==> src/rtl/rand_range_gen.sv <==
`default_nettype none
// ============================================================================
// Module  : rand_range_gen
// Brief   : Free-running Galois LFSR sample mapped into [min, max] using a
//           bit-serial restoring modulo, delivered over valid/ready.
//           Optional macro RAND_NO_REPEAT_EN adds a FIX cycle that prevents
//           the same result from being delivered twice in a row.
// Revision: 1.0
// ============================================================================
module rand_range_gen #(
    parameter int             W    = 16,
    parameter logic [W-1:0]   TAPS = 16'hB400,
    parameter logic [W-1:0]   SEED = 16'hACE1
) (
    input  logic         clk,
    input  logic         reset,
    input  logic         start,
    input  logic [W-1:0] min,
    input  logic [W-1:0] max,
    output logic         busy,
    output logic         out_valid,
    input  logic         out_ready,
    output logic [W-1:0] out_num,
    output logic         err
);

    localparam int             IDXW      = (W > 1) ? $clog2(W) : 1;
    localparam logic [W-1:0]   C_SEED    = (SEED == '0) ? {{(W-1){1'b0}}, 1'b1} : SEED;
    localparam logic [IDXW-1:0] C_IDX_MSB = IDXW'(W - 1);

    typedef enum logic [1:0] {
        S_IDLE = 2'd0,
        S_CALC = 2'd1,
        S_DONE = 2'd2,
        S_FIX  = 2'd3
    } state_t;

    state_t          r_state;
    logic [W-1:0]    r_lfsr;
    logic [W-1:0]    r_min;
    logic [W-1:0]    r_sample;
    logic [W:0]      r_total;
    logic [W-1:0]    r_rem;
    logic [IDXW-1:0] r_idx;
    logic            r_bad;
    logic            r_busy;
    logic            r_valid;
    logic            r_err;
    logic [W-1:0]    r_out_num;

    logic [W-1:0]    w_lfsr_next;
    logic [W:0]      w_shift;
    logic [W-1:0]    w_sub;
    logic [W-1:0]    w_sum;

    assign w_lfsr_next = (r_lfsr >> 1) ^ (r_lfsr[0] ? TAPS : '0);
    // Remainder never exceeds total-1, so the low W bits of the difference are exact.
    assign w_shift     = {r_rem, r_sample[r_idx]};
    assign w_sub       = w_shift[W-1:0] - r_total[W-1:0];
    assign w_sum       = r_min + r_rem;

`ifdef RAND_NO_REPEAT_EN
    logic [W-1:0] r_last;
    logic         r_last_vld;
    logic [W:0]   w_rem_inc;
    logic         w_hit;

    assign w_rem_inc = {1'b0, r_rem} + (W+1)'(1);
    assign w_hit     = r_last_vld && (r_total > (W+1)'(1)) && (w_sum == r_last);
`endif

    always_ff @(posedge clk) begin
        if (reset) begin
            r_state   <= S_IDLE;
            r_lfsr    <= C_SEED;
            r_min     <= '0;
            r_sample  <= '0;
            r_total   <= '0;
            r_rem     <= '0;
            r_idx     <= '0;
            r_bad     <= 1'b0;
            r_busy    <= 1'b0;
            r_valid   <= 1'b0;
            r_err     <= 1'b0;
            r_out_num <= '0;
`ifdef RAND_NO_REPEAT_EN
            r_last     <= '0;
            r_last_vld <= 1'b0;
`endif
        end else begin
            r_lfsr <= w_lfsr_next;
            case (r_state)
                S_IDLE: begin
                    if (start) begin
                        r_min    <= min;
                        r_sample <= r_lfsr;
                        r_total  <= {1'b0, max} - {1'b0, min} + (W+1)'(1);
                        r_rem    <= '0;
                        r_idx    <= C_IDX_MSB;
                        r_busy   <= 1'b1;
                        r_bad    <= (min > max);
                        // Error requests skip the modulo; rem=0 makes the result equal min.
                        r_state  <= (min > max) ? S_DONE : S_CALC;
                    end
                end
                S_CALC: begin
                    r_rem <= (w_shift >= r_total) ? w_sub : w_shift[W-1:0];
                    r_idx <= r_idx - IDXW'(1);
                    if (r_idx == '0) begin
`ifdef RAND_NO_REPEAT_EN
                        r_state <= S_FIX;
`else
                        r_state <= S_DONE;
`endif
                    end
                end
`ifdef RAND_NO_REPEAT_EN
                S_FIX: begin
                    if (w_hit) begin
                        r_rem <= (w_rem_inc == r_total) ? '0 : w_rem_inc[W-1:0];
                    end
                    r_state <= S_DONE;
                end
`endif
                S_DONE: begin
                    if (!r_valid) begin
                        r_valid   <= 1'b1;
                        r_out_num <= w_sum;
                        r_err     <= r_bad;
                    end else if (out_ready) begin
                        r_valid <= 1'b0;
                        r_err   <= 1'b0;
                        r_busy  <= 1'b0;
                        r_state <= S_IDLE;
`ifdef RAND_NO_REPEAT_EN
                        if (!r_bad) begin
                            r_last     <= r_out_num;
                            r_last_vld <= 1'b1;
                        end
`endif
                    end
                end
                default: r_state <= S_IDLE;
            endcase
        end
    end

    assign busy      = r_busy;
    assign out_valid = r_valid;
    assign out_num   = r_out_num;
    assign err       = r_err;

endmodule
`default_nettype wire
==> config.mk <==
export PLATFORM = ihp-sg13g2
export DESIGN_NAME = rand_range_gen
export DESIGN_NICKNAME = d
export VERILOG_FILES = /design/src/rtl/rand_range_gen.sv
export SDC_FILE = /design/constraint.sdc
export NUM_CORES = 1
export LEC_CHECK = 0
export BUFFER_PORTS_ARGS = -buffer_cell sg13g2_buf_2
export CAP_MARGIN = 40
export CORE_ASPECT_RATIO = 1.4
export CORE_UTILIZATION = 55
export CTS_CLUSTER_SIZE = 7
export DETAILED_ROUTE_END_ITERATION = 10
export GPL_TIMING_DRIVEN = 1
export HOLD_SLACK_MARGIN = 0.06
export PLACE_DENSITY_LB_ADDON = 0.08
export SYNTH_ARGS = -nofsm -noshare
export SYNTH_HDL_FRONTEND = slang
export SYNTH_SLANG_ARGS = --single-unit
export TNS_END_PERCENT = 5
==> constraint.sdc <==
create_clock -name clk -period 5.2 [get_ports clk]
set_input_delay 0.26 -clock clk [delete_from_list [all_inputs] [get_ports clk]]
set_output_delay 0.26 -clock clk [all_outputs]
set_load 0.005 [all_outputs]
# --- After elaboration in Yosys (flattened, before gate mapping) ---
# Index checks and enable logic that the tools add are counted.
totals:
  ff_bits: 107
  out_inout_bits: 19
  elab_cells: 60
  in_bits: 36
op_classes:
  eq_ne: 7
  n_reduce_logical: 10
  addsub: 5
  n_lt_le_gt_ge: 3
  bitwise: 2
  muxes: 21
ops:
  columns: ["cell", "n"]
  rows:
  - ["16-bit 2-to-1 mux", 3]
  - ["16-bit one-hot mux with 2 select lines", 1]
  - ["17-bit by 1-bit adder with 17-bit output (second input constant)", 1]
  - ["17-bit greater-or-equal comparator", 1]
  - ["16-bit by 16-bit subtractor with 17-bit output", 1]
  - ["16-bit adder", 1]
  - ["16-bit greater-than comparator", 1]
  - ["16-bit subtractor", 1]
  - ["15-bit by 16-bit XOR with 16-bit output", 1]
  - ["2-bit 2-to-1 mux", 5]
  - ["2-bit != test (second input constant)", 5]
  - ["4-bit one-hot mux with 2 select lines", 1]
  - ["2-bit AND reduction", 4]
  - ["4-bit AND reduction", 2]
  - ["1-bit 2-to-1 mux", 7]
  - ["2-bit one-hot mux with 3 select lines", 1]
  - ["4-bit by 5-bit less-than comparator with 1-bit output (second input constant)", 1]
  - ["1-bit binary-select mux with 4-bit select", 1]
  - ["4-bit zero test", 1]
  - ["4-bit 2-to-1 mux", 1]
  - ["2-bit nonzero test", 2]
  - ["4-bit by 1-bit subtractor with 4-bit output (second input constant)", 1]
  - ["2-bit by 1-bit == test with 1-bit output (second input constant)", 1]
  - ["2-bit == test (second input constant)", 1]
  - ["other kinds (3)", 3]

# --- Longest topological paths before layout ---
# Gate-level depths: netlist of run 1.
depth:
  word_depth: 5
  ltp_mapped: 14
  mapped_depth_nobuf: 12

# --- Worst setup path before layout of run 1 ---
# OpenSTA, ideal clock, no wires.
synth_path:
  path_kind: "input -> register"
  from: "input min[0]"
  to: "register r_total[15]"
  setup_slack_ps: 3070
  setup_ps: 125
  t_required_ps: 5075
  cell_stages: 14
  n_path_buf: 2
  arrival_ps: 2005
  cell_sequence: "nand3b_1 > buf_4 > nor4_2 > and4_1 > buf_8 > nand2b_2 > nand3b_1 > a21o_2 > a21o_1 > or4_1 > a221oi_1 > or3_1 > and3_1 > nor3_2"
synth_via:
  elab_chain_len: 2
synth_rtl:
  columns: ["item", "line", "source"]
  rows:
  - ["start: declaration", "18", "input logic [W-1:0] min,"]
  - ["16-bit by 16-bit subtractor with 17-bit output", "97", "r_total <= {1'b0, max} - {1'b0, min} + (W+1)'(1);"]
  - ["17-bit by 1-bit adder with 17-bit output", "97", null]
  - ["end signal: assignment", "97", null]
  - ["end: declaration", "42", "logic [W:0] r_total;"]
# No other way between the ends.
# A chain may end at the register's enable or synchronous reset.

# --- Worst setup path in the final report of run 1 ---
layout_path:
  from: "register r_idx[1]"
  to: "register r_rem[13]"
layout_via:
  elab_chain_len: 5
  word_cells_on_any_way: 6
layout_rtl:
  columns: ["item", "line", "source"]
  rows:
  - ["start: declaration", "44", "logic [IDXW-1:0] r_idx;"]
  - ["start signal: assignment", "108", "r_idx <= r_idx - IDXW'(1);"]
  - ["1-bit binary-select mux with 4-bit select *", "58", "assign w_shift = {r_rem, r_sample[r_idx]};"]
  - ["1-bit 2-to-1 mux (implied by the code) *", "58", null]
  - ["16-bit subtractor or 17-bit greater-or-equal comparator (tied branches)", "59, 107", null]
  - ["16-bit 2-to-1 mux *", "107", "r_rem <= (w_shift >= r_total) ? w_sub : w_shift[W-1:0];"]
  - ["16-bit one-hot mux with 2 select lines *", "92", "case (r_state)"]
  - ["end signal: assignment", "107", null]
  - ["end: declaration", "43", "logic [W-1:0] r_rem;"]
# Mark *: on every way between the ends. The rest lies on a longest branch, timed or not. The select of a mux whose other input is x is not followed.

==> impl_results.md, run 1 <==
- Max_slew headroom: 86.7%
- Pleak: 605 nW
- TritonCTS clock tree: done
- Full die area: 36700 um2
- Final core utilization: 63.4%
- Hold-fix buffers, CTS: 0
- Fin Setup TNS: 0 ns
- Mapped cell area: 13400 um2
- CTS Buf Count: 17
- Final Slew Violations: 0
- Layout fillers: 1296
- Htree depth: 4
- Shortest period the worst path allows: 2.57 ns
- Clock root cell: buf_8
- Share of cells above drive strength 1: 7.33%
- Initial core utilization: 56.2%
- Die W: 167 um
- Main synth FF type: dfrbpq_1
- Detail Route Metal4 WL: 698 um
- TritonRoute pass-1 iters: 4
- Core box area: 23900 um2
- Highest Clock Rate: 390 MHz
- GPL Wtd Cong: 0.513
- Vias in the first global route: 6270
- PortBufs: 54
- Top layer in use: Metal4
- Finished Layout Cells: 1119
- Flops & latches, synth: 107
- DP Wirelength: 18.6 mm
- Final hold slack: 0.160 ns
- # IOs: 55
- First-pass GRT wire length: 37.5 mm
- Overall global routing resource usage: 8.66%
- Critical path class: reg -> reg
- Multi-input logic area: 7320 um2
- Failing checks: fanout limit
- Worst slew pin tran: 0.333 ns
- WP data required: 5.37 ns
- Worst clock skew: 0.0153 ns
- Syn Inst Count: 969
- Detail Route Antenna Nets: 0
- Avg Synthesized Cell Area: 13.8 um2
- Largest net degree at the start of global routing: 17
- Library cells used by synthesis: 36
- Net load switching power: 0.000494 W
- Worst VDD drop: 3.05 mV
- Worst-Skew Late Latency: 0.30 ns
- Hold Vio Cnt, Final: 0
- Metal2 Wirelength: 12.6 mm
- Clk buf depth: 2
- Pins over their fanout limit: 1
- Remaining Overflow, GRT: 0
- CTS resizes: 0
- Worst Path Max Fanout: 7
- Endpoints failing setup: 0
- Seq pwr share: 53.7%
- Post-CTS Setup Inserts: 0
- Place WS: 2.68 ns
- Final #Nets: 1152
- Switching share of power: 21.3%
- Sequential-to-total area share from yosys stat: 39.1%
- Placed cells: 1097
- Comb power frac: 16.1%
- CP endpoint kind: register
- Initial antenna violation count: 0
- Final worst slack: 2.63 ns
- RSZ-0062 raised after global routing: false
- Fin crit share: 49.4%
- Synth cell count leaders: nand2_1 (156), dfrbpq_1 (107), a21oi_1 (106)
- Post-DR vias/cell: 5.70
- CTS sink cnt: 107
- Clock Power Share: 30.2%
- Residual DRC: 0
- Yosys top cell area share: 39.1%
- Combined flip-flop and latch cell area: 5240 um2
- Cell internal pwr: 0.00182 W
- CP Data Arrival Time: 2.73 ns
- Ant. Diodes: 0
- Yosys Warn Count: 1
- Cell taking the most area after synthesis: dfrbpq_1
- Reg clk slew, reported paths: 0.03 ns
- Rows: 48
- Tapcell count: 0
- Iter 0 DRT Violations: 349
- Die height: 220 um
- Vias: 6380
- Largest cells by area after synthesis: dfrbpq_1 (39%), nand2_1 (8.4%), xnor2_1 (7.9%)
- Routed wire length per instance: 20.7 um
- Area Growth Syn to Fin: 12.8%
- Status: finished with violations
- Most frequent cell after synthesis: nand2_1
- Total Wirelength: 23.1 mm
- Metal3 WL post-DR: 9.88 mm
- Hold/Removal Path Class: in -> reg
- Max-capacitance violation count: 0
- Crit path launch type: register
- Cell Pwr Density: 153 nW/um2
[logic make-up after synthesis]
kind of cell	synth area share [%]
AO/OA/AOI/OAI	16.5
XOR/XNOR	9.30
buffers and inverters	6.30
flip-flops	39.1
multiplexers	1.42
other	0.0541
AND/OR/NAND/NOR	27.3
[final cells by class]
class	instances	area share, %
clock buffers	17	4.95
clock inverters	5	0.180
tie cells	107	5.13
inverters	33	1.19
multi-input cells	748	48.4
flip-flops and latches	107	34.6
repair buffers	102	5.54
[worst max-delay path, cell delays in order, from the launching register on]
cell and delay (ns):
dfrbpq_1 0.22, buf_1 0.21, mux4_1 0.28, mux4_1 0.24, nor2_1 0.19, a221oi_1 0.15, nor3_2 0.26, o21ai_1 0.16
a221oi_1 0.11, or3_2 0.16, buf_1 0.16, nand3b_1 0.11, a21o_1 0.11, nand4_1 0.07
[cell usage in the layout (no fill, tap or decap), types with 28 or more instances in the layout]
master / instances
a21oi_1: 106
buf_2: 54
nand2_1: 156
nor2b_1: 38
xnor2_1: 73
buf_1: 48
nor3_1: 28
nor2_1: 87
inv_1: 38
tiehi: 107
o21ai_1: 76
dfrbpq_1: 107
[metal layers]
metal / vias to the layer above / track usage, %
Metal1: 3527 / -
Metal2: 2743 / 22.6
Metal3: 110 / 13.1
Metal4: 0 / 0.176
Metal5: - / 0
[stage by stage]
| stage | total power, W | area (um2) |
|---|---|---|
| 2_1_floorplan | 0.00154 | 14200 |
| 3_3_place_gp | 0.00162 | 14400 |
| 3_5_place_dp | 0.00163 | 14400 |
| 4_1_cts | 0.00233 | 15100 |
| 5_1_grt | 0.00241 | 15100 |
| 6_report | 0.00232 | 15100 |
[power groups by stage]
stage	combinational, W	clock (W)	sequential [W]
global placement	0.000368	0	0.00125
floorplan	0.000307	0	0.00123
CTS	0.000374	0.000713	0.00124
finish	0.000373	0.000699	0.00124
global route	0.000422	0.000742	0.00125
detailed placement	0.000371	0	0.00125
[worst paths after layout]
path / startpoint / to / slack, ns / cells past startpoint
worst min register to register: r_lfsr[9] / r_lfsr[8] / 0.27 / 1
worst max register to register: r_idx[1] / r_rem[13] / 2.63 / 13
worst min-delay path: min[9] / r_min[9] / 0.16 / 3
worst max-delay path: r_idx[1] / r_rem[13] / 2.63 / 13
[sequential cells by signal (all words and copies together), names as in the netlist]
register	flops
r_state	2
r_min	16
err	1
out_num	16
busy	1
r_bad	1
r_lfsr	16
r_rem	16
r_sample	16
out_valid	1
r_idx	4
r_total	17
No activity file was read; power rests on OpenSTA's default activity.
==> run 2: changes to the inputs <==
Settings changed: ABC_AREA set to 1.
Clock period 5.2 ns to 2.1 ns, I/O delays scaled along.
==> impl_results.md, run 2 <==
- Crit path launch type: register
- RSZ-0062 raised after global routing: true
- Final hold slack: 0.0721 ns
- Core box area: 22000 um2
- Detail Route Antenna Nets: 0
- Comb power frac: 18.3%
- PortBufs: 54
- Clk buf depth: 2
- Cell Pwr Density: 399 nW/um2
- Reg2Reg Setup Slack: 0.009 ns
- Iter 0 DRT Violations: 289
- GR peak layer: Metal2
- Cell internal pwr: 0.00465 W
- Reg clk slew, reported paths: 0.03 ns
- Placed cells: 1091
- Initial antenna violation count: 0
- Final #Nets: 1173
- Sequential-to-total area share from yosys stat: 42.4%
- Crit path largest cell delay: 0.24 ns
- # IOs: 55
- Power Total: 0.00596 W
- Pleak: 512 nW
- GR Metal2 Demand/Resource: 23.3%
- Largest net degree at the start of global routing: 17
- Placed Area: 13700 um2
- Commonest non-fill, non-tap cells in the layout: nand2_1 (137), a21oi_1 (122), inv_1 (113)
- Full die area: 34300 um2
- Syn Inst Count: 909
- CP endpoint kind: register
- Vias in the first global route: 5914
- Delay-heaviest family, CP: simple AND/OR/NAND/NOR gates
- Worst clock skew: 0.00524 ns
- CP dominant cell by count: nand2_2
- Avg Synthesized Cell Area: 13.6 um2
- Yosys top cell area share: 42.4%
- Max reg flops: 17
- Max_slew headroom: 86.5%
- Initial core utilization: 56.3%
- Worst slew pin tran: 0.339 ns
- Die height: 212 um
- Cell taking the most area after synthesis: dfrbpq_1
- Tapcell count: 0
- Seq pwr share: 52.9%
- Worst VDD drop: 9.54 mV
- Finished Layout Cells: 1140
- GPL Wtd Cong: 0.506
- Fin crit share: 99.6%
- Max-capacitance violation count: 0
- Commonest non-fill, non-tap cell in the layout: nand2_1
- Status: finished with violations
- Failing checks: fanout limit
- Rows: 46
- Most frequent cell after synthesis: nand2_1
- Flops & latches, synth: 107
- Main synth FF type: dfrbpq_1
- Yosys Warn Count: 1
- Hold/Removal Path Class: in -> reg
- TritonCTS clock tree: done
- Die W: 162 um
- First-pass GRT wire length: 35.9 mm
- Max stage delay cell, worst path: dfrbpq_1
- Layout fillers: 1172
- Fin Setup TNS: 0 ns
- Remaining Overflow, GRT: 0
- WP data required: 2.27 ns
- Total Wirelength: 22.2 mm
- Net load switching power: 0.00131 W
- Vias: 5953
- Clock Power Share: 28.8%
- Pins over their fanout limit: 1
- Shortest period the worst path allows: 2.09 ns
- Worst-Skew Late Latency: 0.30 ns
- Ant. Diodes: 0
- Routed wire length per instance: 19.5 um
- Switching share of power: 22.0%
- Residual DRC: 0
- Final Instance Area: 14900 um2
- Clock root cell: buf_8
- TritonRoute pass-1 iters: 4
- Area Growth Syn to Fin: 21.0%
- Overall global routing resource usage: 9.00%
- WP buf/inv: 2
- Metal4 Use GR: 0%
- Endpoints failing setup: 0
- Synth cell count leaders: nand2_1 (147), a21oi_1 (126), inv_1 (108)
- DP Wirelength: 17.7 mm
- Biggest register: r_total
- Htree depth: 4
- CTS Buf Count: 17
- Largest cells by area after synthesis: dfrbpq_1 (42%), a21oi_1 (9.3%), nand2_1 (8.6%)
- Share of cells above drive strength 1: 13.6%
- Final Slew Violations: 0
- Highest Clock Rate: 478 MHz
- Hold Vio Cnt, Final: 0
- Mapped cell area: 12300 um2
- Library cells used by synthesis: 34
- Critical path class: reg -> reg
- Metal3 Use GR: 13.8%
- CP Data Arrival Time: 2.26 ns
- Post-DR vias/cell: 5.22
- CTS sink cnt: 107
- Worst Path Max Fanout: 8
==> run 2: cell types whose count changed in the layout (fill, tap and decap cells not counted), moves of 16 or more <==
cell | previous run | this run
o21ai_1 | 76 | 99
nand2_1 | 156 | 137
xnor2_1 | 73 | 43
inv_1 | 38 | 113
a21oi_1 | 106 | 122
nand3_1 | 14 | 34
and2_1 | 23 | 1
nand2_2 | 0 | 39
nor3_1 | 28 | 3
nor2b_1 | 38 | 19
a221oi_1 | 18 | 2
buf_1 | 48 | 65
==> run 2: path summary, 6_finish.rpt <==
kind         startpoint        end  cells after the start
max reg2reg    r_idx[1]   r_rem[6]                     27
min reg2reg   r_lfsr[6]  r_lfsr[5]                      2
min              min[0]   r_min[0]                      3
max            r_idx[1]   r_rem[6]                     27
==> run 2: metal layers <==
layer   part of all wire [%]  wire length [um]  up-vias
Metal1                     -                 -     3362
Metal2                    56             12300     2509
Metal3                    42              9280       82
Metal4                   2.5               564        0
Metal5                     0                 0        -
==> run 2: worst min-delay path: cells and delay by family <==
family / cells / cell delay (ns)
AO/OA/AOI/OAI: 2 / 0.13
buffers and inverters: 1 / 0.09
==> run 2: power by group through the flow <==
stage | Sequential [W] | Clock [W] | Combinational (W)
after global routing | 0.00317 | 0.00182 | 0.00123
after floorplan | 0.00315 | 0 | 0.000759
after detailed placement | 0.00317 | 0 | 0.00101
after CTS | 0.00315 | 0.00174 | 0.00105
final | 0.00315 | 0.00172 | 0.00109
after global placement | 0.00317 | 0 | 0.00100
==> run 2: cells by family after synthesis <==
group / after synthesis / synth area share (%)
buf+inv: 147 / 8.17
flops: 107 / 42.4
simple gates: 354 / 24.0
compound gates: 236 / 17.8
other cells: 1 / 0.0588
xor+xnor: 64 / 7.52
==> run 2: area by class of cell <==
class | count | area [um2] | area share, %
clock buffers | 17 | 749 | 5.01
tie cells | 107 | 777 | 5.20
inverters | 111 | 621 | 4.15
multi-input cells | 654 | 6150 | 41.1
clock inverters | 5 | 27.2 | 0.182
flip-flops and latches | 107 | 5250 | 35.1
repair buffers | 139 | 1380 | 9.20
==> run 2: metrics by stage <==
stage                     worst slack (ns)  utilization, %
final                              0.00938            68.1
after global routing                -0.170            68.1
after CTS                          0.00140            67.2
after detailed placement           -0.0361            62.4
after global placement             0.00725            62.4
after floorplan                      0.170               -
==> run 2: timing repair <==
| action | 4_1_cts | 5_1_grt |
|---|---|---|
| setup endpoints to repair | 15 | 22 |
| resized for setup | 7 | 20 |
| hold endpoints to repair | 12 | 0 |
| hold buffers | 12 | 0 |
| setup buffers | 4 | 11 |
| pin swaps | 2 | 9 |
==> run 3: changes to the inputs <==
Settings changed: CORE_MARGIN set to 20.
==> impl_results.md, run 3 (synthesis results as in run 2) <==
- Max stage delay cell, worst path: dfrbpq_2
- Endpoints failing setup: 16
- Failing checks: fanout limit, setup timing
- PortBufs: 54
- Pleak: 503 nW
- TritonRoute pass-1 iters: 4
- Htree depth: 4
- Crit path largest cell delay: 0.20 ns
- Vias in the first global route: 6174
- Crit path launch type: register
- Biggest register: r_total
- RSZ-0062 raised after global routing: true
- Total Wirelength: 22.3 mm
- Fin Setup TNS: -0.807 ns
- CTS Buf Count: 17
- Residual DRC: 0
- Final hold slack: 0.0645 ns
- Cell Pwr Density: 399 nW/um2
- CP Data Arrival Time: 2.37 ns
- Placed cells: 1099
- Clk buf depth: 2
- Largest net degree at the start of global routing: 17
- Worst VDD drop: 13.1 mV
- Final Slew Violations: 0
- Delay-heaviest family, CP: simple AND/OR/NAND/NOR gates
- Area Growth Syn to Fin: 22.4%
- Initial core utilization: 56.3%
- Full die area: 36200 um2
- Share of cells above drive strength 1: 13.2%
- Post-DR vias/cell: 5.24
- WP buf/inv: 5
- Overall global routing resource usage: 8.69%
- Fin crit share: 105%
- Hold/Removal Path Class: in -> reg
- Reg clk slew, reported paths: 0.03 ns
- First-pass GRT wire length: 36.8 mm
- Max reg flops: 17
- Highest Clock Rate: 454 MHz
- Die W: 167 um
- CP endpoint kind: register
- CTS sink cnt: 107
- Routed wire length per instance: 19.1 um
- Pins over their fanout limit: 1
- Detail Route Antenna Nets: 0
- WP data required: 2.27 ns
- Core box area: 22000 um2
- Worst clock skew: 0.00400 ns
- Vias: 6125
- Initial antenna violation count: 0
- Finished Layout Cells: 1170
- GPL Wtd Cong: 0.530
- Worst-Skew Late Latency: 0.30 ns
- Worst Path Max Fanout: 8
- Worst slew pin tran: 0.324 ns
- Critical path class: reg -> reg
- Status: finished with violations
- Hold Vio Cnt, Final: 0
- CP dominant cell by count: nand2_2
- # IOs: 55
- Final #Nets: 1203
- Commonest non-fill, non-tap cells in the layout: nand2_1 (139), a21oi_1 (125), inv_1 (113)
- Max_slew headroom: 87.1%
- Max-capacitance violation count: 0
- Power Total: 0.00603 W
- TritonCTS clock tree: done
- Die height: 217 um
- DP Wirelength: 17.5 mm
- Clock root cell: buf_8
- Shortest period the worst path allows: 2.20 ns
- Tapcell count: 0
- Rows: 46
- Remaining Overflow, GRT: 0
- Ant. Diodes: 0
- Iter 0 DRT Violations: 268
- Final worst slack: -0.104 ns
- Commonest non-fill, non-tap cell in the layout: nand2_1
## run 3: cell types whose count changed in the layout (fill, tap and decap cells not counted), sizes merged
| cell | before | now |
|---|---|---|
| buf | 144 | 173 |
| dlygate4sd3 | 12 | 13 |
## run 3: path summary, 6_finish.rpt
kind                   from        end  slack [ns]  cells after the start
hold / removal       min[0]   r_min[0]        0.06                      3
setup reg to reg   r_idx[2]   r_rem[8]       -0.10                     31
hold reg to reg   r_lfsr[2]  r_lfsr[1]        0.27                      2
setup / recovery   r_idx[2]   r_rem[8]       -0.10                     31
## run 3: metal layers
metal	vias to the layer above	global-route usage [%]	wire [um]
Metal5	-	0	0
Metal4	0	0	632
Metal3	104	13.5	9510
Metal2	2601	22.3	12200
Metal1	3420	-	-
## run 3: final cells by class
| cell class | instances | area, um2 |
|---|---|---|
| inverter | 111 | 621 |
| multi-input combinational | 654 | 6130 |
| clock inverter | 5 | 27.2 |
| timing repair buffer | 169 | 1560 |
| clock buffer | 17 | 749 |
| fill | 1156 | 6840 |
| tie | 107 | 777 |
| sequential | 107 | 5250 |
## run 3: worst min-delay path, stage by stage
cell,delay [ns]
buf_2,0.09
o21ai_1,0.10
a21oi_1,0.03
## run 3: repair_timing
item / in CTS / in global routing
pin swaps: 3 / 13
gates resized for setup: 4 / 21
hold buffers: 13 / 0
gates cloned: 0 / 0
setup buffers: 33 / 8
hold endpoints to repair: 13 / 0
endpoints found under the setup margin: 7 / 22
## run 3: power breakdown
group | total, W | switching [W] | internal, W
logic | 0.00115 | 0.000661 | 0.000490
clock network | 0.00173 | 0.000580 | 0.00115
registers | 0.00315 | 0.000102 | 0.00305
## run 3: per-stage QoR
stage | util (%) | instance area (um2) | worst slack [ns]
floorplan | - | 13100 | 0.170
global placement | 62.5 | 13700 | 0.0592
detailed placement | 62.5 | 13700 | -0.00191
CTS | 68.2 | 15000 | 0.000634
global route | 68.8 | 15100 | -0.282
finish | 68.8 | 15100 | -0.104
